<file path="src/rtl/alu_mc_if.sv">
// Operand/result bundle between the register-read stage and alu_mc.
// The master presents operands; the slave (the ALU) returns results and flags.
interface alu_mc_if #(
    parameter int WIDTH = 32
) ();
    logic             in_valid;
    logic             in_ready;
    logic [3:0]       fn;
    logic [WIDTH-1:0] op_A;
    logic [WIDTH-1:0] op_B;
    logic             cin;
    logic             done;
    logic [WIDTH-1:0] out;
    logic [WIDTH-1:0] out_hi;
    logic             co;
    logic             z;
    logic             n;
    logic             v;
    logic             dz;

    modport master (
        output in_valid, fn, op_A, op_B, cin,
        input  in_ready, done, out, out_hi, co, z, n, v, dz
    );

    modport slave (
        input  in_valid, fn, op_A, op_B, cin,
        output in_ready, done, out, out_hi, co, z, n, v, dz
    );
endinterface

</file>
<file path="src/rtl/alu_mc.sv">
// Multi-cycle ALU: legacy add/sub/logic ops, shifts, SLT in one cycle;
// iterative unsigned multiply and restoring divide over WIDTH cycles.
//
// state  | meaning
// S_IDLE | ready for operands; single-cycle ops complete from here
// S_RUN  | MULU/DIVU iterating, one step per cycle, cnt_q 0..WIDTH-1
module alu_mc #(
    parameter int WIDTH = 32
) (
    input logic     clk,
    input logic     rst,
    alu_mc_if.slave bus
);
    localparam int SW  = $clog2(WIDTH);
    localparam int MSB = WIDTH - 1;

    typedef enum logic {S_IDLE, S_RUN} state_t;

    state_t           state_q, state_d;
    logic [SW-1:0]    cnt_q;
    logic [WIDTH-1:0] a_q, b_q, hi_q, lo_q;
    logic             is_div_q;

    logic [WIDTH-1:0] out_q, out_hi_q;
    logic             co_q, z_q, n_q, v_q, dz_q, done_q;

    logic             ready;
    logic             accept;
    logic             is_mc;
    logic             last;

    logic [SW-1:0]    sh;
    logic [WIDTH:0]   wide;
    logic [WIDTH-1:0] sc_out, sc_hi;
    logic             sc_co, sc_v, sc_dz;

    logic [WIDTH:0]   mul_sum;
    logic [WIDTH:0]   div_shift;
    logic [WIDTH-1:0] div_diff;
    logic             div_ge;
    logic [WIDTH-1:0] it_hi, it_lo;

    assign accept = bus.in_valid && (state_q == S_IDLE);
    assign is_mc  = (bus.fn == 4'd12) || ((bus.fn == 4'd13) && (bus.op_B != '0));
    assign last   = (state_q == S_RUN) && (cnt_q == SW'(WIDTH - 1));
    assign sh     = bus.op_B[SW-1:0];

    always_ff @(posedge clk) begin
        if (rst) state_q <= S_IDLE;
        else     state_q <= state_d;
    end

    always_comb begin
        state_d = state_q;
        ready   = 1'b0;
        case (state_q)
            S_IDLE: begin
                ready = 1'b1;
                if (bus.in_valid && is_mc) state_d = S_RUN;
            end
            S_RUN: begin
                if (last) state_d = S_IDLE;
            end
            default: state_d = S_IDLE;
        endcase
    end

    // Single-cycle results; add/sub carry is bit WIDTH of the WIDTH+1 bit sum.
    always_comb begin
        wide   = '0;
        sc_out = '0;
        sc_hi  = '0;
        sc_co  = 1'b0;
        sc_v   = 1'b0;
        sc_dz  = 1'b0;
        case (bus.fn)
            4'd0, 4'd1: begin
                wide   = {1'b0, bus.op_A} + {1'b0, bus.op_B} + {{WIDTH{1'b0}}, bus.cin};
                sc_out = wide[MSB:0];
                sc_co  = wide[WIDTH];
                sc_v   = (bus.op_A[MSB] == bus.op_B[MSB]) && (wide[MSB] != bus.op_A[MSB]);
            end
            4'd2, 4'd3: begin
                wide   = {1'b0, bus.op_A} - {1'b0, bus.op_B} + {{WIDTH{1'b0}}, bus.cin};
                sc_out = wide[MSB:0];
                sc_co  = wide[WIDTH];
                sc_v   = (bus.op_A[MSB] != bus.op_B[MSB]) && (wide[MSB] != bus.op_A[MSB]);
            end
            4'd4:  sc_out = bus.op_A & bus.op_B;
            4'd5:  sc_out = bus.op_A | bus.op_B;
            4'd6:  sc_out = bus.op_A ^ bus.op_B;
            4'd7:  sc_out = ~(bus.op_A & bus.op_B);
            4'd8:  sc_out = bus.op_A << sh;
            4'd9:  sc_out = bus.op_A >> sh;
            4'd10: sc_out = $signed(bus.op_A) >>> sh;
            4'd11: sc_out = {{(WIDTH-1){1'b0}}, ($signed(bus.op_A) < $signed(bus.op_B))};
            4'd13: begin
                sc_out = '1;
                sc_hi  = bus.op_A;
                sc_dz  = 1'b1;
            end
            default: sc_out = '0;
        endcase
    end

    // One multiply or divide step. {hi_q,lo_q} is the shared product / remainder:quotient pair.
    always_comb begin
        mul_sum   = {1'b0, hi_q} + (lo_q[0] ? {1'b0, a_q} : {(WIDTH+1){1'b0}});
        div_shift = {hi_q, lo_q[MSB]};
        div_ge    = div_shift >= {1'b0, b_q};
        div_diff  = div_shift[MSB:0] - b_q;
        if (is_div_q) begin
            it_hi = div_ge ? div_diff : div_shift[MSB:0];
            it_lo = {lo_q[MSB-1:0], div_ge};
        end else begin
            it_hi = mul_sum[WIDTH:1];
            it_lo = {mul_sum[0], lo_q[MSB:1]};
        end
    end

    always_ff @(posedge clk) begin
        if (rst) begin
            cnt_q    <= '0;
            a_q      <= '0;
            b_q      <= '0;
            hi_q     <= '0;
            lo_q     <= '0;
            is_div_q <= 1'b0;
            out_q    <= '0;
            out_hi_q <= '0;
            co_q     <= 1'b0;
            z_q      <= 1'b0;
            n_q      <= 1'b0;
            v_q      <= 1'b0;
            dz_q     <= 1'b0;
            done_q   <= 1'b0;
        end else begin
            done_q <= 1'b0;
            if (accept) begin
                if (is_mc) begin
                    a_q      <= bus.op_A;
                    b_q      <= bus.op_B;
                    is_div_q <= (bus.fn == 4'd13);
                    hi_q     <= '0;
                    lo_q     <= (bus.fn == 4'd13) ? bus.op_A : bus.op_B;
                    cnt_q    <= '0;
                end else begin
                    out_q    <= sc_out;
                    out_hi_q <= sc_hi;
                    co_q     <= sc_co;
                    v_q      <= sc_v;
                    dz_q     <= sc_dz;
                    z_q      <= (sc_out == '0);
                    n_q      <= sc_out[MSB];
                    done_q   <= 1'b1;
                end
            end else if (state_q == S_RUN) begin
                hi_q  <= it_hi;
                lo_q  <= it_lo;
                cnt_q <= cnt_q + 1'b1;
                if (last) begin
                    out_q    <= it_lo;
                    out_hi_q <= it_hi;
                    co_q     <= !is_div_q && (it_hi != '0);
                    v_q      <= 1'b0;
                    dz_q     <= 1'b0;
                    z_q      <= (it_lo == '0);
                    n_q      <= it_lo[MSB];
                    done_q   <= 1'b1;
                end
            end
        end
    end

    assign bus.in_ready = ready;
    assign bus.done     = done_q;
    assign bus.out      = out_q;
    assign bus.out_hi   = out_hi_q;
    assign bus.co       = co_q;
    assign bus.z        = z_q;
    assign bus.n        = n_q;
    assign bus.v        = v_q;
    assign bus.dz       = dz_q;
endmodule

</file>
<file path="src/flat_wrapper.sv">
// flat-port wrapper written by rule: the top's interface ports become plain ports
module alu_mc_flat 
#(
    parameter int WIDTH = 32
)
  (clk, rst, bus_in_valid, bus_fn, bus_op_A, bus_op_B, bus_cin, bus_in_ready, bus_done, bus_out, bus_out_hi, bus_co, bus_z, bus_n, bus_v, bus_dz);
  alu_mc_if #(.WIDTH(WIDTH)) bus_i ();
  input logic clk;
  input logic rst;
  input wire logic [$bits(bus_i.in_valid)-1:0] bus_in_valid;
  input wire logic [$bits(bus_i.fn)-1:0] bus_fn;
  input wire logic [$bits(bus_i.op_A)-1:0] bus_op_A;
  input wire logic [$bits(bus_i.op_B)-1:0] bus_op_B;
  input wire logic [$bits(bus_i.cin)-1:0] bus_cin;
  output wire logic [$bits(bus_i.in_ready)-1:0] bus_in_ready;
  output wire logic [$bits(bus_i.done)-1:0] bus_done;
  output wire logic [$bits(bus_i.out)-1:0] bus_out;
  output wire logic [$bits(bus_i.out_hi)-1:0] bus_out_hi;
  output wire logic [$bits(bus_i.co)-1:0] bus_co;
  output wire logic [$bits(bus_i.z)-1:0] bus_z;
  output wire logic [$bits(bus_i.n)-1:0] bus_n;
  output wire logic [$bits(bus_i.v)-1:0] bus_v;
  output wire logic [$bits(bus_i.dz)-1:0] bus_dz;
  assign bus_i.in_valid = bus_in_valid;
  assign bus_i.fn = bus_fn;
  assign bus_i.op_A = bus_op_A;
  assign bus_i.op_B = bus_op_B;
  assign bus_i.cin = bus_cin;
  assign bus_in_ready = bus_i.in_ready;
  assign bus_done = bus_i.done;
  assign bus_out = bus_i.out;
  assign bus_out_hi = bus_i.out_hi;
  assign bus_co = bus_i.co;
  assign bus_z = bus_i.z;
  assign bus_n = bus_i.n;
  assign bus_v = bus_i.v;
  assign bus_dz = bus_i.dz;
  alu_mc #(.WIDTH(WIDTH)) u_core (.clk(clk), .rst(rst), .bus(bus_i));
endmodule
</file>
<file path="config.mk">
export PLATFORM = asap7
export DESIGN_NAME = alu_mc_flat
export DESIGN_NICKNAME = d
export VERILOG_FILES = /design/src/rtl/alu_mc_if.sv /design/src/rtl/alu_mc.sv /design/src/flat_wrapper.sv
export SDC_FILE = /design/constraint.sdc
export NUM_CORES = 1
export LEC_CHECK = 0
export ABC_CLOCK_PERIOD_IN_PS = 920
export BUFFER_PORTS_ARGS = -buffer_cell BUFx2_ASAP7_75t_R
export CAP_MARGIN = 20
export CORE_MARGIN = 0.5
export CORE_UTILIZATION = 40
export CORNER = TC
export CTS_CLUSTER_DIAMETER = 5
export DETAILED_ROUTE_END_ITERATION = 16
export SLEW_MARGIN = 20
export SYNTH_ARGS = -nofsm -noshare
export SYNTH_HDL_FRONTEND = slang
export SYNTH_SLANG_ARGS = --single-unit
</file>
<file path="constraint.sdc">
# times in ps, capacitances in fF
create_clock -name clk -period 920 [get_ports clk]
set_input_delay 46 -clock clk [delete_from_list [all_inputs] [get_ports clk]]
set_output_delay 46 -clock clk [all_outputs]
set_load 0.5 [all_outputs]
</file>
<file path="asap7_excerpts/config.mk">
# From asap7/config.mk (excerpt)
# A value set with ?= is a default, which the design's own settings replace.
export DONT_USE_CELLS          = *x1p*_ASAP7* *xp*_ASAP7*
export DONT_USE_CELLS          += SDF* ICG*
export IO_PLACER_H             ?= M4
export IO_PLACER_V             ?= M5
export MIN_ROUTING_LAYER       ?= M2
export MIN_CLK_ROUTING_LAYER   ?= M4
export MAX_ROUTING_LAYER       ?= M7
</file>
<file path="asap7_excerpts/tech.lef">
# From asap7/lef/asap7_tech_1x_201209.lef (excerpt)
LAYER M1
  TYPE ROUTING ;
  DIRECTION VERTICAL ;
  PITCH 0.036 ;
  WIDTH 0.018 ;
END M1
LAYER M2
  TYPE ROUTING ;
  DIRECTION HORIZONTAL ;
  WIDTH 0.018 ;
  PITCH 0.045 0.036 ;
END M2
LAYER M3
  TYPE ROUTING ;
  DIRECTION VERTICAL ;
  PITCH 0.036 ;
  WIDTH 0.018 ;
END M3
LAYER M4
  TYPE ROUTING ;
  DIRECTION HORIZONTAL ;
  PITCH 0.048 ;
  WIDTH 0.024 ;
END M4
LAYER M5
  TYPE ROUTING ;
  DIRECTION VERTICAL ;
  PITCH 0.048 ;
  WIDTH 0.024 ;
END M5
LAYER M6
  TYPE ROUTING ;
  DIRECTION HORIZONTAL ;
  PITCH 0.064 ;
  WIDTH 0.032 ;
END M6
LAYER M7
  TYPE ROUTING ;
  DIRECTION VERTICAL ;
  PITCH 0.064 ;
  WIDTH 0.032 ;
  TYPE ROUTING ;
  DIRECTION VERTICAL ;
END M7
# From asap7/lef/asap7sc7p5t_28_R_1x_220121a.lef (excerpt)
SITE asap7sc7p5t
  CLASS CORE ;
  SIZE 0.054 BY 0.270 ;
END asap7sc7p5t
</file>
<file path="asap7_excerpts/setRC.tcl">
# From asap7/setRC.tcl (excerpt)
# kohm/um and fF/um, for estimates until the routed wires are extracted.
set_layer_rc -layer M2 -resistance 4.62311E-02 -capacitance 1.84542E-01
set_layer_rc -layer M3 -resistance 3.63251E-02 -capacitance 1.53955E-01
set_layer_rc -layer M4 -resistance 2.03083E-02 -capacitance 1.89434E-01
set_layer_rc -layer M5 -resistance 1.93005E-02 -capacitance 1.71593E-01
set_layer_rc -layer M6 -resistance 1.18619E-02 -capacitance 1.76146E-01
set_layer_rc -layer M7 -resistance 1.25311E-02 -capacitance 1.47030E-01
set_wire_rc -signal -resistance 3.23151E-02 -capacitance 1.73323E-01
set_wire_rc -clock -resistance 5.13971E-02 -capacitance 1.44549E-01
</file>
<file path="asap7_excerpts/cells.lib">
/* Excerpt of the cell library that the flow read, with its values unchanged. It holds, for a
   selection of cell families, the type with the most total area after synthesis (run 1). Some cells
   of the worst setup path after layout (run 1) are included. Some of that path's arcs have their
   delay table, with only the index points near the path's slews and loads. All files have the units
   and conditions of the first. Other cells, attributes and tables are omitted. */
/* asap7/lib/NLDM/asap7sc7p5t_AO_RVT_TT_nldm_211120.lib.gz */
library (asap7sc7p5t_AO_RVT_TT_nldm_211120) {
  delay_model : table_lookup;
  capacitive_load_unit (1,ff);
  leakage_power_unit : "1pW";
  time_unit : "1ps";
  voltage_unit : "1V";
  nom_temperature : 25;
  nom_voltage : 0.7;
  operating_conditions (PVT_0P7V_25C) {
    process : 1;
    temperature : 25;
    voltage : 0.7;
  }
  lu_table_template (delay_template_7x7_x1) {
    variable_1 : input_net_transition;
    variable_2 : total_output_net_capacitance;
  }
  cell (AO21x1_ASAP7_75t_R) {
    area : 0.08748;
    leakage_power () {
      value : 121.333;
    }
    pin (Y) {
      direction : output;
      function : "(A1 * A2) + (B)";
    }
    pin (A1) {
      direction : input;
      capacitance : 0.556025;
      rise_capacitance : 0.556025;
      fall_capacitance : 0.547479;
    }
    pin (A2) {
      direction : input;
      capacitance : 0.57002;
      rise_capacitance : 0.57002;
      fall_capacitance : 0.56961;
    }
    pin (B) {
      direction : input;
      capacitance : 0.570737;
      rise_capacitance : 0.56451;
      fall_capacitance : 0.570737;
    }
  }
  cell (AOI21x1_ASAP7_75t_R) {
    area : 0.11664;
    pin (Y) {
      direction : output;
      function : "(!A1 * !B) + (!A2 * !B)";
      timing () {
        related_pin : "A2";
        timing_sense : negative_unate;
        timing_type : combinational;
        cell_rise (delay_template_7x7_x1) {
          index_1 ("5, 10, 20, 40");
          index_2 ("2.88, 5.76");
          values ( \
            "18.6841, 29.846", \
            "20.0967, 31.2791", \
            "22.8172, 33.9947", \
            "27.8388, 39.3208" \
          );
        }
      }
    }
    pin (A1) {
      direction : input;
      capacitance : 1.11252;
      rise_capacitance : 1.09883;
      fall_capacitance : 1.11252;
    }
    pin (A2) {
      direction : input;
      capacitance : 0.963289;
      rise_capacitance : 0.963289;
      fall_capacitance : 0.962465;
    }
    pin (B) {
      direction : input;
      capacitance : 1.13437;
      rise_capacitance : 1.13437;
      fall_capacitance : 1.1324;
    }
  }
}
/* asap7/lib/NLDM/asap7sc7p5t_INVBUF_RVT_TT_nldm_220122.lib.gz */
library (asap7sc7p5t_INVBUF_RVT_TT_nldm_211120) {
  lu_table_template (delay_template_7x7_x1) {
    variable_1 : input_net_transition;
    variable_2 : total_output_net_capacitance;
  }
  cell (INVx1_ASAP7_75t_R) {
    area : 0.04374;
    pin (Y) {
      direction : output;
      function : "!A";
      timing () {
        related_pin : "A";
        timing_sense : negative_unate;
        timing_type : combinational;
        cell_fall (delay_template_7x7_x1) {
          index_1 ("80, 160, 320");
          index_2 ("5.76, 11.52, 23.04");
          values ( \
            "47.1425, 68.0362, 105.158", \
            "63.7283, 92.1292, 134.491", \
            "85.3283, 124.678, 182.428" \
          );
        }
      }
    }
    pin (A) {
      direction : input;
      capacitance : 0.619928;
      rise_capacitance : 0.619928;
      fall_capacitance : 0.619647;
    }
  }
}
/* asap7/lib/NLDM/asap7sc7p5t_OA_RVT_TT_nldm_211120.lib.gz */
library (asap7sc7p5t_OA_RVT_TT_nldm_211120) {
  lu_table_template (delay_template_7x7_x1) {
    variable_1 : input_net_transition;
    variable_2 : total_output_net_capacitance;
  }
  cell (OA211x2_ASAP7_75t_R) {
    area : 0.11664;
    leakage_power () {
      value : 158.446;
    }
    pin (Y) {
      direction : output;
      function : "(A1 * B * C) + (A2 * B * C)";
    }
    pin (A1) {
      direction : input;
      capacitance : 0.488092;
      rise_capacitance : 0.483123;
      fall_capacitance : 0.488092;
    }
    pin (A2) {
      direction : input;
      capacitance : 0.516908;
      rise_capacitance : 0.516651;
      fall_capacitance : 0.516908;
    }
    pin (B) {
      direction : input;
      capacitance : 0.393812;
      rise_capacitance : 0.393812;
      fall_capacitance : 0.387549;
    }
    pin (C) {
      direction : input;
      capacitance : 0.404454;
      rise_capacitance : 0.404454;
      fall_capacitance : 0.395856;
    }
  }
  cell (OA31x2_ASAP7_75t_R) {
    area : 0.2187;
    pin (Y) {
      direction : output;
      function : "(A1 * B1) + (A2 * B1) + (A3 * B1)";
      timing () {
        related_pin : "A1";
        timing_sense : positive_unate;
        timing_type : combinational;
        cell_rise (delay_template_7x7_x1) {
          index_1 ("40, 80");
          index_2 ("1.44, 2.88, 5.76, 11.52");
          values ( \
            "38.744, 42.7384, 49.4317, 61.4898", \
            "48.8589, 52.9174, 59.7729, 71.9929" \
          );
        }
      }
    }
    pin (A1) {
      direction : input;
      capacitance : 0.881756;
      rise_capacitance : 0.865563;
      fall_capacitance : 0.881756;
    }
    pin (A2) {
      direction : input;
      capacitance : 0.886317;
      rise_capacitance : 0.871746;
      fall_capacitance : 0.886317;
    }
    pin (A3) {
      direction : input;
      capacitance : 1.06364;
      rise_capacitance : 1.06364;
      fall_capacitance : 1.06217;
    }
    pin (B1) {
      direction : input;
      capacitance : 0.5018;
      rise_capacitance : 0.5018;
      fall_capacitance : 0.494049;
    }
  }
}
/* asap7/lib/NLDM/asap7sc7p5t_SEQ_RVT_TT_nldm_220123.lib */
library (asap7sc7p5t_SEQ_RVT_TT_nldm_220123) {
  lu_table_template (delay_template_7x7) {
    variable_1 : input_net_transition;
    variable_2 : total_output_net_capacitance;
  }
  cell (DFFHQNx1_ASAP7_75t_R) {
    area : 0.2916;
    leakage_power () {
      value : 229.737;
    }
    pin (QN) {
      direction : output;
      function : "IQN";
    }
    pin (CLK) {
      direction : input;
      capacitance : 0.474736;
      rise_capacitance : 0.474467;
      fall_capacitance : 0.474736;
    }
    pin (D) {
      direction : input;
      capacitance : 0.558822;
      rise_capacitance : 0.558822;
      fall_capacitance : 0.555706;
    }
    ff (IQN,IQNN) {
      clocked_on : "CLK";
      next_state : "!D";
    }
  }
  cell (DFFHQNx3_ASAP7_75t_R) {
    area : 0.32076;
    pin (QN) {
      direction : output;
      function : "IQN";
      timing () {
        related_pin : "CLK";
        timing_sense : non_unate;
        timing_type : rising_edge;
        cell_rise (delay_template_7x7) {
          index_1 ("10, 20, 40");
          index_2 ("23.04, 46.08, 92.16");
          values ( \
            "104.279, 136.909, 198.635", \
            "107.512, 140.142, 201.869", \
            "112.953, 145.583, 207.311" \
          );
        }
      }
    }
    pin (CLK) {
      direction : input;
      capacitance : 0.475262;
      rise_capacitance : 0.475262;
      fall_capacitance : 0.474992;
    }
    pin (D) {
      direction : input;
      capacitance : 0.55868;
      rise_capacitance : 0.55868;
      fall_capacitance : 0.555974;
    }
    ff (IQN,IQNN) {
      clocked_on : "CLK";
      next_state : "!D";
    }
  }
}
/* asap7/lib/NLDM/asap7sc7p5t_SIMPLE_RVT_TT_nldm_211120.lib.gz */
library (asap7sc7p5t_SIMPLE_RVT_TT_nldm_211120) {
  lu_table_template (delay_template_7x7_x1) {
    variable_1 : input_net_transition;
    variable_2 : total_output_net_capacitance;
  }
  cell (AND5x1_ASAP7_75t_R) {
    area : 0.11664;
    pin (Y) {
      direction : output;
      function : "(A * B * C * D * E)";
      timing () {
        related_pin : "C";
        timing_sense : positive_unate;
        timing_type : combinational;
        cell_fall (delay_template_7x7_x1) {
          index_1 ("40, 80, 160, 320");
          index_2 ("5.76, 11.52");
          values ( \
            "49.6926, 68.4965", \
            "59.9077, 78.6531", \
            "73.72, 92.7645", \
            "93.1811, 111.997" \
          );
        }
      }
    }
    pin (A) {
      direction : input;
      capacitance : 0.515454;
      rise_capacitance : 0.513543;
      fall_capacitance : 0.515454;
    }
    pin (B) {
      direction : input;
      capacitance : 0.467662;
      rise_capacitance : 0.467662;
      fall_capacitance : 0.45698;
    }
    pin (C) {
      direction : input;
      capacitance : 0.466734;
      rise_capacitance : 0.466734;
      fall_capacitance : 0.454886;
    }
    pin (D) {
      direction : input;
      capacitance : 0.468173;
      rise_capacitance : 0.468173;
      fall_capacitance : 0.455267;
    }
    pin (E) {
      direction : input;
      capacitance : 0.505024;
      rise_capacitance : 0.505024;
      fall_capacitance : 0.491115;
    }
  }
  cell (NAND2x1_ASAP7_75t_R) {
    area : 0.08748;
    pin (Y) {
      direction : output;
      function : "(!A) + (!B)";
      timing () {
        related_pin : "A";
        timing_sense : negative_unate;
        timing_type : combinational;
        cell_fall (delay_template_7x7_x1) {
          index_1 ("10, 20");
          index_2 ("0.72, 1.44");
          values ( \
            "8.81233, 10.9406", \
            "10.6367, 13.1409" \
          );
        }
      }
    }
    pin (A) {
      direction : input;
      capacitance : 0.990183;
      rise_capacitance : 0.990183;
      fall_capacitance : 0.953971;
    }
    pin (B) {
      direction : input;
      capacitance : 0.990331;
      rise_capacitance : 0.988843;
      fall_capacitance : 0.990331;
    }
  }
  cell (OR5x1_ASAP7_75t_R) {
    area : 0.11664;
    pin (Y) {
      direction : output;
      function : "(A) + (B) + (C) + (D) + (E)";
      timing () {
        related_pin : "B";
        timing_sense : positive_unate;
        timing_type : combinational;
        cell_fall (delay_template_7x7_x1) {
          index_1 ("20, 40");
          index_2 ("0.72, 1.44");
          values ( \
            "43.4673, 48.015", \
            "47.8563, 52.3407" \
          );
        }
      }
    }
    pin (A) {
      direction : input;
      capacitance : 0.516661;
      rise_capacitance : 0.516661;
      fall_capacitance : 0.515297;
    }
    pin (B) {
      direction : input;
      capacitance : 0.469667;
      rise_capacitance : 0.458156;
      fall_capacitance : 0.469667;
    }
    pin (C) {
      direction : input;
      capacitance : 0.468006;
      rise_capacitance : 0.456165;
      fall_capacitance : 0.468006;
    }
    pin (D) {
      direction : input;
      capacitance : 0.468636;
      rise_capacitance : 0.457041;
      fall_capacitance : 0.468636;
    }
    pin (E) {
      direction : input;
      capacitance : 0.505944;
      rise_capacitance : 0.493509;
      fall_capacitance : 0.505944;
    }
  }
  cell (XNOR2x2_ASAP7_75t_R) {
    area : 0.16038;
    leakage_power () {
      value : 236.537;
    }
    pin (Y) {
      direction : output;
      function : "(A * B) + (!A * !B)";
    }
    pin (A) {
      direction : input;
      capacitance : 0.972655;
      rise_capacitance : 0.968393;
      fall_capacitance : 0.972655;
    }
    pin (B) {
      direction : input;
      capacitance : 0.940348;
      rise_capacitance : 0.940348;
      fall_capacitance : 0.83577;
    }
  }
}
</file>
# Word level (Yosys, flattened, before mapping)
# Cells that the tools add are included.
# W data, S select, Z words.
# classes
add_sub_neg,7
order_cmp,2
n_eq_ne,20
n_shift,3
mux,53
n_bitwise,5
reduce_logical,21
# ops
cell,n
$mux W32,20
$pmux W32 S11,1
$add A33 B1 Y33,2
$logic_not A32 Y1,2
$reduce_bool A32 Y1,2
$add A32 B32 Y33,1
$add A32 B33 Y33,1
$ge A33 B32 Y1,1
$sub A32 B32 Y33,1
$and A32 B32 Y32,1
$lt A32 B32 Y1,1
$not A32 Y32,1
$or A32 B32 Y32,1
$shl A32 B5 Y32,1
$shr A32 B5 Y32,1
$sshr A32 B5 Y32,1
$sub A32 B32 Y32,1
$xor A32 B32 Y32,1
$mux W1,26
$eq A4 B4 Y1 const B,6
$eq A4 B3 Y1 const B,4
$mux W5,3
$eq A4 B2 Y1 const B,2
$logic_and A1 B1 Y1,7
other kinds (15),23
# totals
ff_bits,205
input_bits,72
out_inout_bits,71
word_cells,126

# Depth between registers and ports, before layout
# Gate-level depths: netlist (run 1).
# logic_depth
ltp_word,8
depth_mapped,20

# Worst setup path before layout (run 1)
# OpenSTA, ideal clock, no wires.
# synth_timing
path_kind,flip-flop to flip-flop
start,register u_core.lo_q[0]
end,"register u_core.co_q, in the netlist u_core.bus.co"
t_arrival_ps,704.3
t_required_ps,913.7
setup_slack_ps,209.4
stages_incl_launch_ff,21
path_buffers,5
path_cell_list,DFFHQNx1 BUFx2 BUFx2 BUFx2 BUFx2 BUFx2 OR2x2 FAx1 INVx1 AO21x1 AOI211x1 OR3x1 AOI21x1 OA31x2 OA22x2 NAND2x1 OR4x1 OR5x1 OR5x1 OR5x1 AO32x1
# synth_between
elab_chain_cells,8
# synth_rtl
item,line,text
start: declaration,alu_mc.sv:21,"logic [WIDTH-1:0] a_q, b_q, hi_q, lo_q;"
start signal: assignment,alu_mc.sv:145,lo_q <= (bus.fn == 4'd13) ? bus.op_A : bus.op_B;
start signal: assignment,alu_mc.sv:159,lo_q <= it_lo;
$mux W32,alu_mc.sv:108,"mul_sum = {1'b0, hi_q} + (lo_q[0] ? {1'b0, a_q} : {(WIDTH+1){1'b0}});"
$add A32 B33 Y33,alu_mc.sv:108,
$mux W32,alu_mc.sv:112,if (is_div_q) begin
$reduce_bool A32 Y1,alu_mc.sv:164,co_q <= !is_div_q && (it_hi != '0);
$logic_and A1 B1 Y1,alu_mc.sv:164,
$mux W1,alu_mc.sv:161,if (last) begin
$mux W1,alu_mc.sv:157,end else if (state_q == S_RUN) begin
$mux W1,alu_mc.sv:139,if (accept) begin
end signal: assignment,alu_mc.sv:150,co_q <= sc_co;
end signal: assignment,alu_mc.sv:164,
end: declaration,alu_mc.sv:25,"logic co_q, z_q, n_q, v_q, dz_q, done_q;"
# Every way passes these cells. The select of a mux whose other input is x is not followed.
# A chain may end at the register's enable or synchronous reset.

# Worst setup path after layout (run 1)
# Ends and elaborated chain as after synthesis.

# Use of the excerpt's cells after synthesis (run 1)
# synth_cells_by_type
cell_type,n,total_area_um2
DFFHQNx1,204,59.486
OA211x2,283,33.009
AO21x1,318,27.819
XNOR2x2,167,26.783
NAND2x1,221,19.333
INVx1,265,11.591
AOI21x1,56,6.532
OR5x1,30,3.499
OA31x2,14,3.062
AND5x1,18,2.100
types not in the excerpt (37),2032,214.239
total,3608,407.453

# Worst setup path after layout (run 1), arc by arc
# Loads are pin plus wire capacitance. Wire resistance can move a delay away from a plain table lookup.
# layout_path_start
path_kind,flip-flop to flip-flop
launch_clock_arrival_ps,94.6
# layout_path_arcs
cell_type,arc,edges,wire_delay_in_ps,input_transition_ps,output_load_fF,cell_delay_ps,out_arrival_ps
DFFHQNx3,CLK->QN,rise->rise,0.0,11.1,42.84,122.9,217.5
INVx1,A->Y,rise->fall,18.8,167.8,15.54,105.0,341.3
AND5x1,C->Y,fall->fall,0.6,146.1,0.72,54.7,396.5
OR3x1,B->Y,fall->fall,0.1,11.1,1.07,30.5,427.2
OA221x2,C->Y,fall->fall,0.1,14.3,2.47,30.4,457.7
AOI21x1,A2->Y,fall->rise,0.4,18.1,5.64,32.5,490.5
OA31x2,A1->Y,rise->rise,1.3,58.6,4.19,50.4,542.2
OA22x2,B2->Y,rise->rise,0.3,26.5,1.71,27.4,570.0
NAND2x1,A->Y,rise->fall,0.1,14.0,0.74,9.6,579.7
OR4x1,B->Y,fall->fall,0.1,12.7,1.64,40.8,620.6
OR5x1,E->Y,fall->fall,0.3,21.1,0.79,49.0,669.9
OR5x1,E->Y,fall->fall,0.1,17.2,1.64,53.3,723.3
OR5x1,B->Y,fall->fall,0.4,23.4,0.91,45.4,769.0
AO32x1,B1->Y,fall->fall,0.1,17.3,0.61,31.1,800.3
# layout_capture
t_arrival_ps,800.3
t_required_ps,1002.1
setup_slack_ps,201.7

==> flow_summary.yaml, run 1 <==
worst_setup_path:
  r2r_start: "u_core.lo_q[0]"
  r2r_slack_ps: 202
  cp_max_fo: 48
  startpoint_type: "register"
  r2r_cells: 13
  reg2reg_to: "u_core.bus.co"
  critPathArrivalTime_ps: 800
  cp.required_ps: 1002
  crit_path_end_kind: "register"
  critical_path_class: "register to register"
sta:
  rsz0062_at_grt: "false"
  fin_ws_ps: 202
  final_hold_viol_count: 0
  fin_skew_ps: 12.5
  fin_crit_ps: 718
  setup_viol: 0
  max_slew_margin_pct: -11.1
  max_freq_mhz: 1390
  setup_tns_ps: 0
  period_share_pct: 78.1
  finalMaxSlewViolations: 60
  tightest_slew_ps: 355
logic_synthesis:
  netlist_area_um2: 407
  yosysWarnings: 1
  yosysUniqueCellTypes: 47
  syn-num-nets: 3713
  synth_area_leader_cell: "DFFHQNx1"
  syn-mean-instance-area_um2: 0.113
  synthTopCellsByArea: "DFFHQNx1 15%, OA211x2 8.1%, AO21x1 6.8%, XNOR2x2 6.6%, OA21x2 5.7%"
  synth_ff_type: "DFFHQNx1"
  synthArstFlopShare_pct: 0
  netlist.area_leader.share_pct: 14.6
  ys_ff_latch: 204
  synthCells: 3608
  ys_seq_area_share_pct: 14.6
  yosysMostFrequentCell: "AO21x1"
  ys_top_cells_by_count: "318 x AO21x1, 305 x BUFx2, 283 x OA211x2"
layout:
  utilization_pct: 41.8
  drive_gt1_share_pct: 42.6
  fill_cells: 5299
  num_antenna_cells: 0
  multi_input_area_um2: 312
  seq_area_um2: 59.5
  syn_to_final_growth_pct: 4.21
  fin_nets: 3606
  final_cells: 3825
drt:
  vias: 37500
  drtAntennaViolNets: 0
  drt_wl_total_um: 14900
  m3_length_um: 7230
  drtPass1Iterations: 5
  drtIter0Drc: 1110
  post_drt_wl_per_cell_um: 3.90
  wirelength_m2_um: 5020
  drc_errors: 0
  wl_m4_um: 2080
  viasPerCell: 9.81
hold_path:
  min_to: "u_core.b_q[29]"
  min_path_type: "input pin to register"
  holdPathStages: 2
  holdCritStartpoint: "bus_op_B[29]"
power_and_ir_drop:
  cellPowerDensity_nw_per_um2: 2950
  vdd_drop_max_mv: 1.76
  leakage_nw: 396
  power_mw: 1.25
grt:
  overflow: 0
  track_usage_pct: 15.8
  grt_pass1_wl_um: 20500
  grt_max_degree: 142
  grt_pass1_vias: 31000
cts:
  insertion_delay_ps: 96
  h-tree-depth: 2
  cts_buffer_depth: 3
  path_clk_slew_ps: 12
  ctsRootBufferMaster: "BUFx8"
  cts_tree: "done"
  cts.sinks: 204
  cts_made_buffers: 38
  post-cts-setup-buffers: 0
  cts_hold_buf: 5
  cts_resized: 0
floorplan:
  io_pins: 143
  die_w_um: 32.9
  dieArea_um2: 1080
  rows: 118
  initial_core_util_pct: 40.1
  die_h_um: 32.9
  coreArea_um2: 1020
placement:
  post-place-ws_ps: 203
  dp_hpwl_um: 11400
  dpl.cell_count: 3749
  io_buffer_count: 142
  gp_congestion: 0.662
outcome:
  violations: "slew limit"
  outcome: "finished, violations left"
job:
  maxCapViolCount: 0
==> critical path: stages (launching register included) <==
cell	delay, ps
DFFHQNx3	123
INVx1	105
AND5x1	55
OR3x1	31
OA221x2	30
AOI21x1	32
OA31x2	50
OA22x2	27
NAND2x1	10
OR4x1	41
OR5x1	49
OR5x1	53
OR5x1	45
AO32x1	31
==> cell families after synthesis <==
family | after synthesis | share of synthesized area (%)
AOI/OAI and AO/OA | 1283 | 36.9
and+or+nand+nor | 1192 | 26.7
buffers and inverters | 597 | 8.89
xor gates and xnor gates | 224 | 8.82
DFF | 204 | 14.6
adders and majority gates | 108 | 4.07
==> layer usage <==
layer	share of wire [%]	global-route usage [%]
M7	0	0
M5	3.8	3.87
M2	34	35.8
M6	0.060	0
M4	14	4.65
M3	49	32.5
==> cells in the final DEF, fill, tap and decap left out, drive strengths merged, types with 19 or more instances in the layout <==
master	count
OR3	144
OR5	30
FA	33
DFFHQN	204
OA21	229
AND3	88
AOI22	29
XNOR2	169
OR4	47
AO21	319
AO221	82
AOI21	56
XOR2	55
INV	279
OAI21	43
MAJ	75
OA211	283
NOR2	218
AND4	74
AO32	49
BUF	231
AO22	22
OA22	44
OAI22	19
AOI211	37
AND2	263
NAND2	221
OR2	70
==> where the power goes <==
group	internal (mW)	total, mW	switching [mW]	leakage (nW)
sequential	0.279	0.293	0.0135	45.2
combinational	0.202	0.449	0.246	325
clock	0.331	0.513	0.183	25.1
==> state kept, by name, indices dropped and copies added, names as in the netlist, 5 cells and up <==
signal	flops
u_core.a_q	32
u_core.b_q	32
u_core.bus.out	32
u_core.bus.out_hi	32
u_core.cnt_q	5
u_core.hi_q	32
u_core.lo_q	32
==> cell type report <==
cell class              count  area share, %
multi-input cells        2807           73.4
flip-flops and latches    204           14.0
repair buffers            182           3.52
clock buffers              49           3.23
inverters                 268           2.79
well taps                 296           2.03
clock inverters            19          0.989
==> worst max path at each step <==
stage                         end            from
global route        u_core.bus.co  u_core.lo_q[0]
global placement     u_core.bus.z     bus_op_B[4]
CTS                 u_core.bus.co  u_core.lo_q[0]
finish              u_core.bus.co  u_core.lo_q[0]
detailed placement   u_core.bus.z     bus_op_B[4]
floorplan           u_core.bus.co  u_core.lo_q[0]
==> through the flow <==
step | cell area (um^2) | hold slack [ps]
floorplan | 407 | 65.4
global placement | 405 | 71.6
detailed placement | 405 | 72.0
CTS | 424 | 1.91
global route | 425 | 0.978
finish | 425 | 6.85
(Power assumes the default switching activity.)
==> run 2, diff against run 1 <==
--- a/config.mk
+++ b/config.mk
@@ -5,7 +5,7 @@
 export SDC_FILE = /design/constraint.sdc
 export NUM_CORES = 1
 export LEC_CHECK = 0
-export ABC_CLOCK_PERIOD_IN_PS = 920
+export ABC_CLOCK_PERIOD_IN_PS = 610
 export BUFFER_PORTS_ARGS = -buffer_cell BUFx2_ASAP7_75t_R
 export CAP_MARGIN = 20
 export CORE_MARGIN = 0.5
==> constraint.sdc (replaced) <==
# times in ps, capacitances in fF
create_clock -name clk -period 610 [get_ports clk]
set_input_delay 30.5 -clock clk [delete_from_list [all_inputs] [get_ports clk]]
set_output_delay 30.5 -clock clk [all_outputs]
set_load 0.5 [all_outputs]
==> run 2 against run 1 <==
Against the previous run:
- the run now ends clean
- sequential power up 49%
- via count up 1.8%
- sequential share of layout area down 0.71 points
- clock power up 24%
- critical endpoint unchanged
- largest cell class unchanged
==> flow_summary.yaml, run 2 (synthesis results as in run 1) <==
cts:
  ctsRootBufferMaster: "BUFx8"
  path_clk_slew_ps: 14
  h-tree-depth: 1
  cts_buffer_depth: 3
  cts.sinks: 204
  cts_tree: "done"
  cts_made_buffers: 31
  insertion_delay_ps: 108
placement:
  io_buffer_count: 142
  dp_hpwl_um: 11600
  post-place-ws_ps: 2.12
  gp_congestion: 0.668
  post_dp_cell_area_um2: 424
  dpl.cell_count: 3943
floorplan:
  initial_core_util_pct: 40.1
  rows: 118
  die_h_um: 32.9
  io_pins: 143
  coreArea_um2: 1020
  die_w_um: 32.9
  dieArea_um2: 1080
layout:
  fin_nets: 3878
  fill_cells: 5404
  num_antenna_cells: 0
  layout_commonest_cell: "AO21x1"
  utilization_pct: 44.0
  layout_common_cells: "317 x AO21x1, 283 x OA211x2, 262 x AND2x2"
  multi_input_area_um2: 312
  postLayoutCellArea_um2: 447
  syn_to_final_growth_pct: 9.74
  drive_gt1_share_pct: 46.8
  seq_area_um2: 59.5
  final_cells: 4094
worst_setup_path:
  cp_cell_sequence: "BUFx6f, BUFx10, OA21x2, OR4x1, OA211x2, OR4x1, OA211x2, OAI21x1, AND4x1, NOR2x1, AND2x2, OR5x1, OR5x1, OR5x1, AO32x1"
  cp.required_ps: 700
  cp_max_fo: 20
  startpoint_type: "register"
  cp_slowest_stage_delay_ps: 76
  critPathArrivalTime_ps: 694
  crit_slowest_cell: "DFFHQNx3"
  cp_common_cell: "OR5x1"
  crit_path_end_kind: "register"
  crit_family: "simple AND/OR/NAND/NOR gates"
  critical_path_buf_inv_count: 2
  critical_path_class: "register to register"
power_and_ir_drop:
  power_mw: 1.80
  clock_power_share_pct: 35.5
  leakage_nw: 429
  swShare_pct: 37.0
  p_comb_share_pct: 40.3
  cellPowerDensity_nw_per_um2: 4020
  power.internal_mw: 1.13
  vdd_drop_max_mv: 3.32
  power_switching_mw: 0.665
  power_frac_seq_pct: 24.3
grt:
  use_m3_pct: 32.4
  grt_pass1_wl_um: 20500
  track_usage_pct: 15.6
  grt_pass1_vias: 31600
  grt_max_degree: 118
  top_usage_layer: "M2"
  overflow: 0
  grtUsagem4_pct: 4.44
  m2_usage_pct: 35.9
sta:
  fin_crit_ps: 604
  finalMaxSlewViolations: 0
  setup_viol: 0
  max_freq_mhz: 1660
  timing.hold.ws_ps: 3.06
  fin_skew_ps: 14.1
  tightest_slew_ps: 248
  final_hold_viol_count: 0
  setup_tns_ps: 0
  fin_ws_ps: 5.79
  period_share_pct: 99.1
  max_slew_margin_pct: 22.5
drt:
  vias: 38200
  drtPass1Iterations: 4
  post_drt_wl_per_cell_um: 3.61
  drtAntennaViolNets: 0
  drc_errors: 0
  drt_wl_total_um: 14800
  drtIter0Drc: 1146
  viasPerCell: 9.33
job:
  maxCapViolCount: 0
outcome:
  outcome: "finished clean"
hold_path:
  min_path_type: "input pin to register"
run 2: cell count changes in the layout (fill, tap and decap cells not counted), sizes merged:
cell	previous run	this run
BUF	231	496
CKINVDC	8	12
run 2: layout make-up:
class | count | share of cell area [%]
sequential | 204 | 13.3
clock inverter | 23 | 1.25
clock buffer | 35 | 2.20
tap | 296 | 1.93
timing repair buffer | 461 | 8.86
multi-input combinational | 2807 | 69.8
inverter | 268 | 2.68
run 2: per-layer routing:
metal / vias to the layer above / wire, um
M6: 2 / 8
M3: 3284 / 7210
M2: 21200 / 4960
M1: 13300 / -
M4: 373 / 2120
M7: - / 6
M5: 11 / 450
run 2: path summary, 6_finish.rpt:
kind	to	from	cells past startpoint	slack, ps
max	u_core.bus.co	u_core.lo_q[0]	15	6
min	u_core.bus.out_hi[21]	bus_op_A[21]	4	3
min reg2reg	u_core.bus.out[4]	u_core.bus.out[4]	2	72
max reg2reg	u_core.bus.co	u_core.lo_q[0]	15	6
run 2: what timing repair did:
action	4_1_cts	5_1_grt
hold buffers	77	0
setup endpoints to repair	0	1
gates resized for setup	0	11
hold endpoints to repair	79	0
setup buffers	0	13
run 2: tightest hold or removal path, cell delays in order:
cell	delay (ps)
BUFx2	15
BUFx2	27
AO32x1	26
OA21x2	22
run 2: power by group through the flow:
stage	clock, mW	sequential [mW]	combinational (mW)
6_report	0.637	0.436	0.724
4_1_cts	0.637	0.436	0.708
3_5_place_dp	0	0.447	0.697
5_1_grt	0.654	0.436	0.740
3_3_place_gp	0	0.447	0.697
2_1_floorplan	0	0.439	0.570
==> run 3, diff against run 2 <==
--- a/config.mk
+++ b/config.mk
@@ -8,11 +8,14 @@
 export ABC_CLOCK_PERIOD_IN_PS = 610
 export BUFFER_PORTS_ARGS = -buffer_cell BUFx2_ASAP7_75t_R
 export CAP_MARGIN = 20
+export CELL_PAD_IN_SITES_DETAIL_PLACEMENT = 0
+export CELL_PAD_IN_SITES_GLOBAL_PLACEMENT = 1
 export CORE_MARGIN = 0.5
 export CORE_UTILIZATION = 40
 export CORNER = TC
 export CTS_CLUSTER_DIAMETER = 5
 export DETAILED_ROUTE_END_ITERATION = 16
+export PLACE_DENSITY_LB_ADDON = 0.1
 export SLEW_MARGIN = 20
 export SYNTH_ARGS = -nofsm -noshare
 export SYNTH_HDL_FRONTEND = slang
==> run 3 against run 2 <==
Against the previous run:
- sequential power is essentially flat
- fmax grew 0.72%
- worst hold slack gained 3.8 ps
- final cell count grew 0.78%
- cell area grew 1.6%
==> flow_summary.yaml, run 3 (synthesis results as in run 1) <==
floorplan:
  coreArea_um2: 1020
  die_h_um: 32.9
  dieArea_um2: 1080
  initial_core_util_pct: 40.1
  die_w_um: 32.9
  rows: 118
  io_pins: 143
drt:
  m3_length_um: 7900
  wirelength_m2_um: 5640
  drtAntennaViolNets: 0
  drt_wl_total_um: 16000
  drtIter0Drc: 1136
  vias: 38600
  drtPass1Iterations: 4
  viasPerCell: 9.36
  wl_m4_um: 1730
  drc_errors: 0
  post_drt_wl_per_cell_um: 3.88
placement:
  dp_hpwl_um: 12600
  dpl.cell_count: 3949
  gp_congestion: 0.686
  io_buffer_count: 142
  post-place-ws_ps: 12.8
worst_setup_path:
  cp.depth: 16
  critical_path_class: "register to register"
  critPathArrivalTime_ps: 689
  startpoint: "u_core.lo_q[0]"
  startpoint_type: "register"
  cp_common_cell: "OR5x1"
  worstSetupEndpoint: "u_core.bus.co"
  critical_path_buf_inv_count: 3
  r2r_start: "u_core.lo_q[0]"
  crit_path_end_kind: "register"
  reg2reg_to: "u_core.bus.co"
  cp_slowest_stage_delay_ps: 75
  r2r_cells: 16
  cp.required_ps: 699
  cp_max_fo: 21
  crit_family: "simple AND/OR/NAND/NOR gates"
  r2r_slack_ps: 10
  crit_slowest_cell: "DFFHQNx3"
  cp_cell_sequence: "BUFx6f, BUFx6f, BUFx12f, AOI21x1, OR3x1, AND4x1, OA222x2, AO211x2, AO21x1, XNOR2x2, AND2x2, AO31x2, OR5x1, OR5x1, OR5x1, AO32x1"
layout:
  num_antenna_cells: 0
  layout_common_cells: "317 x AO21x1, 283 x OA211x2, 262 x AND2x2"
  final_cells: 4126
  syn_to_final_growth_pct: 11.5
  layout_commonest_cell: "AO21x1"
  drive_gt1_share_pct: 47.2
  fill_cells: 5467
  fin_nets: 3893
sta:
  max_slew_margin_pct: 11.5
  tightest_slew_ps: 283
  timing.hold.ws_ps: 6.84
  setup_tns_ps: 0
  fin_skew_ps: 14.4
  fin_crit_ps: 600
  final_hold_viol_count: 0
  fin_ws_ps: 10.1
  period_share_pct: 98.3
  finalMaxSlewViolations: 0
  max_freq_mhz: 1670
  rsz0062_at_grt: "false"
  setup_viol: 0
grt:
  grt_pass1_vias: 33000
  grt_pass1_wl_um: 22000
  grt_max_degree: 118
  track_usage_pct: 17.1
  overflow: 0
power_and_ir_drop:
  leakage_nw: 443
  power_mw: 2.17
  vdd_drop_max_mv: 4.12
  cellPowerDensity_nw_per_um2: 4780
cts:
  insertion_delay_ps: 105
  cts_buffer_depth: 3
  cts.sinks: 204
  path_clk_slew_ps: 11
  ctsRootBufferMaster: "BUFx8"
  h-tree-depth: 2
  cts_tree: "done"
  cts_made_buffers: 50
job:
  maxCapViolCount: 0
outcome:
  outcome: "finished clean"
hold_path:
  min_path_type: "input pin to register"
[run 3: changes by cell type in the layout (fill, tap and decap cells not counted), sizes merged]
cell,before,now
BUF,496,526
INV,279,288
CKINVDC,12,5
[run 3: worst min-delay path by stage]
| stage | end | cells after the start | slack, ps | startpoint |
|---|---|---|---|---|
| finish | u_core.b_q[24] | 3 | 7 | bus_op_B[24] |
| global route | u_core.b_q[24] | 3 | 0.07 | bus_op_B[24] |
| CTS | u_core.b_q[1] | 4 | 0.2 | bus_op_B[1] |
| detailed placement | u_core.bus.out_hi[6] | 2 | 66 | rst |
| global placement | u_core.bus.out_hi[4] | 2 | 66 | rst |
| floorplan | u_core.b_q[10] | 1 | 50 | bus_op_B[10] |
[run 3: timing repair]
| item | CTS | global route |
|---|---|---|
| hold buffers | 79 | 0 |
| endpoints found under the setup margin | 0 | 1 |
| gates resized for setup | 0 | 6 |
| setup buffers | 0 | 4 |
| endpoints found under the hold margin | 63 | 0 |
[run 3: metrics by stage]
step | utilization [%] | area [um^2]
after detailed placement | 41.8 | 425
final | 44.8 | 454
after global placement | 41.8 | 425
after CTS | 44.7 | 454
after floorplan | - | 410
after global routing | 44.8 | 454
[run 3: cell type report]
class | instances | area (um^2) | share of cell area [%]
well taps | 296 | 8.63 | 1.90
clock buffers | 69 | 19.5 | 4.29
clock inverters | 25 | 3.79 | 0.834
repair buffers | 457 | 39.0 | 8.57
multi-input cells | 2807 | 312 | 68.7
flip-flops and latches | 204 | 59.5 | 13.1
inverters | 268 | 12.0 | 2.63
[run 3: per-layer routing]
| metal | share of wire (%) | GRT usage (%) |
|---|---|---|
| M2 | 35 | 38.5 |
| M3 | 49 | 35.6 |
| M4 | 11 | 3.74 |
| M5 | 4.6 | 5.17 |
| M6 | 0.0062 | 0 |
| M7 | 0 | 0 |
[run 3: power by group]
group          switching (mW)  internal, mW  leakage (nW)  total, mW
clock network           0.305         0.697          34.0       1.00
registers              0.0155         0.421          45.2      0.437
logic                   0.391         0.340           364      0.731
[run 3: worst reg2reg max path, delay by kind of cell (launching register included)]
kind / cells / stage delay (ps)
AND/OR/NAND/NOR: 6 / 205
buffers and inverters: 3 / 93
XOR/XNOR: 1 / 37
flip-flops: 1 / 75
AO/OA/AOI/OAI: 6 / 176
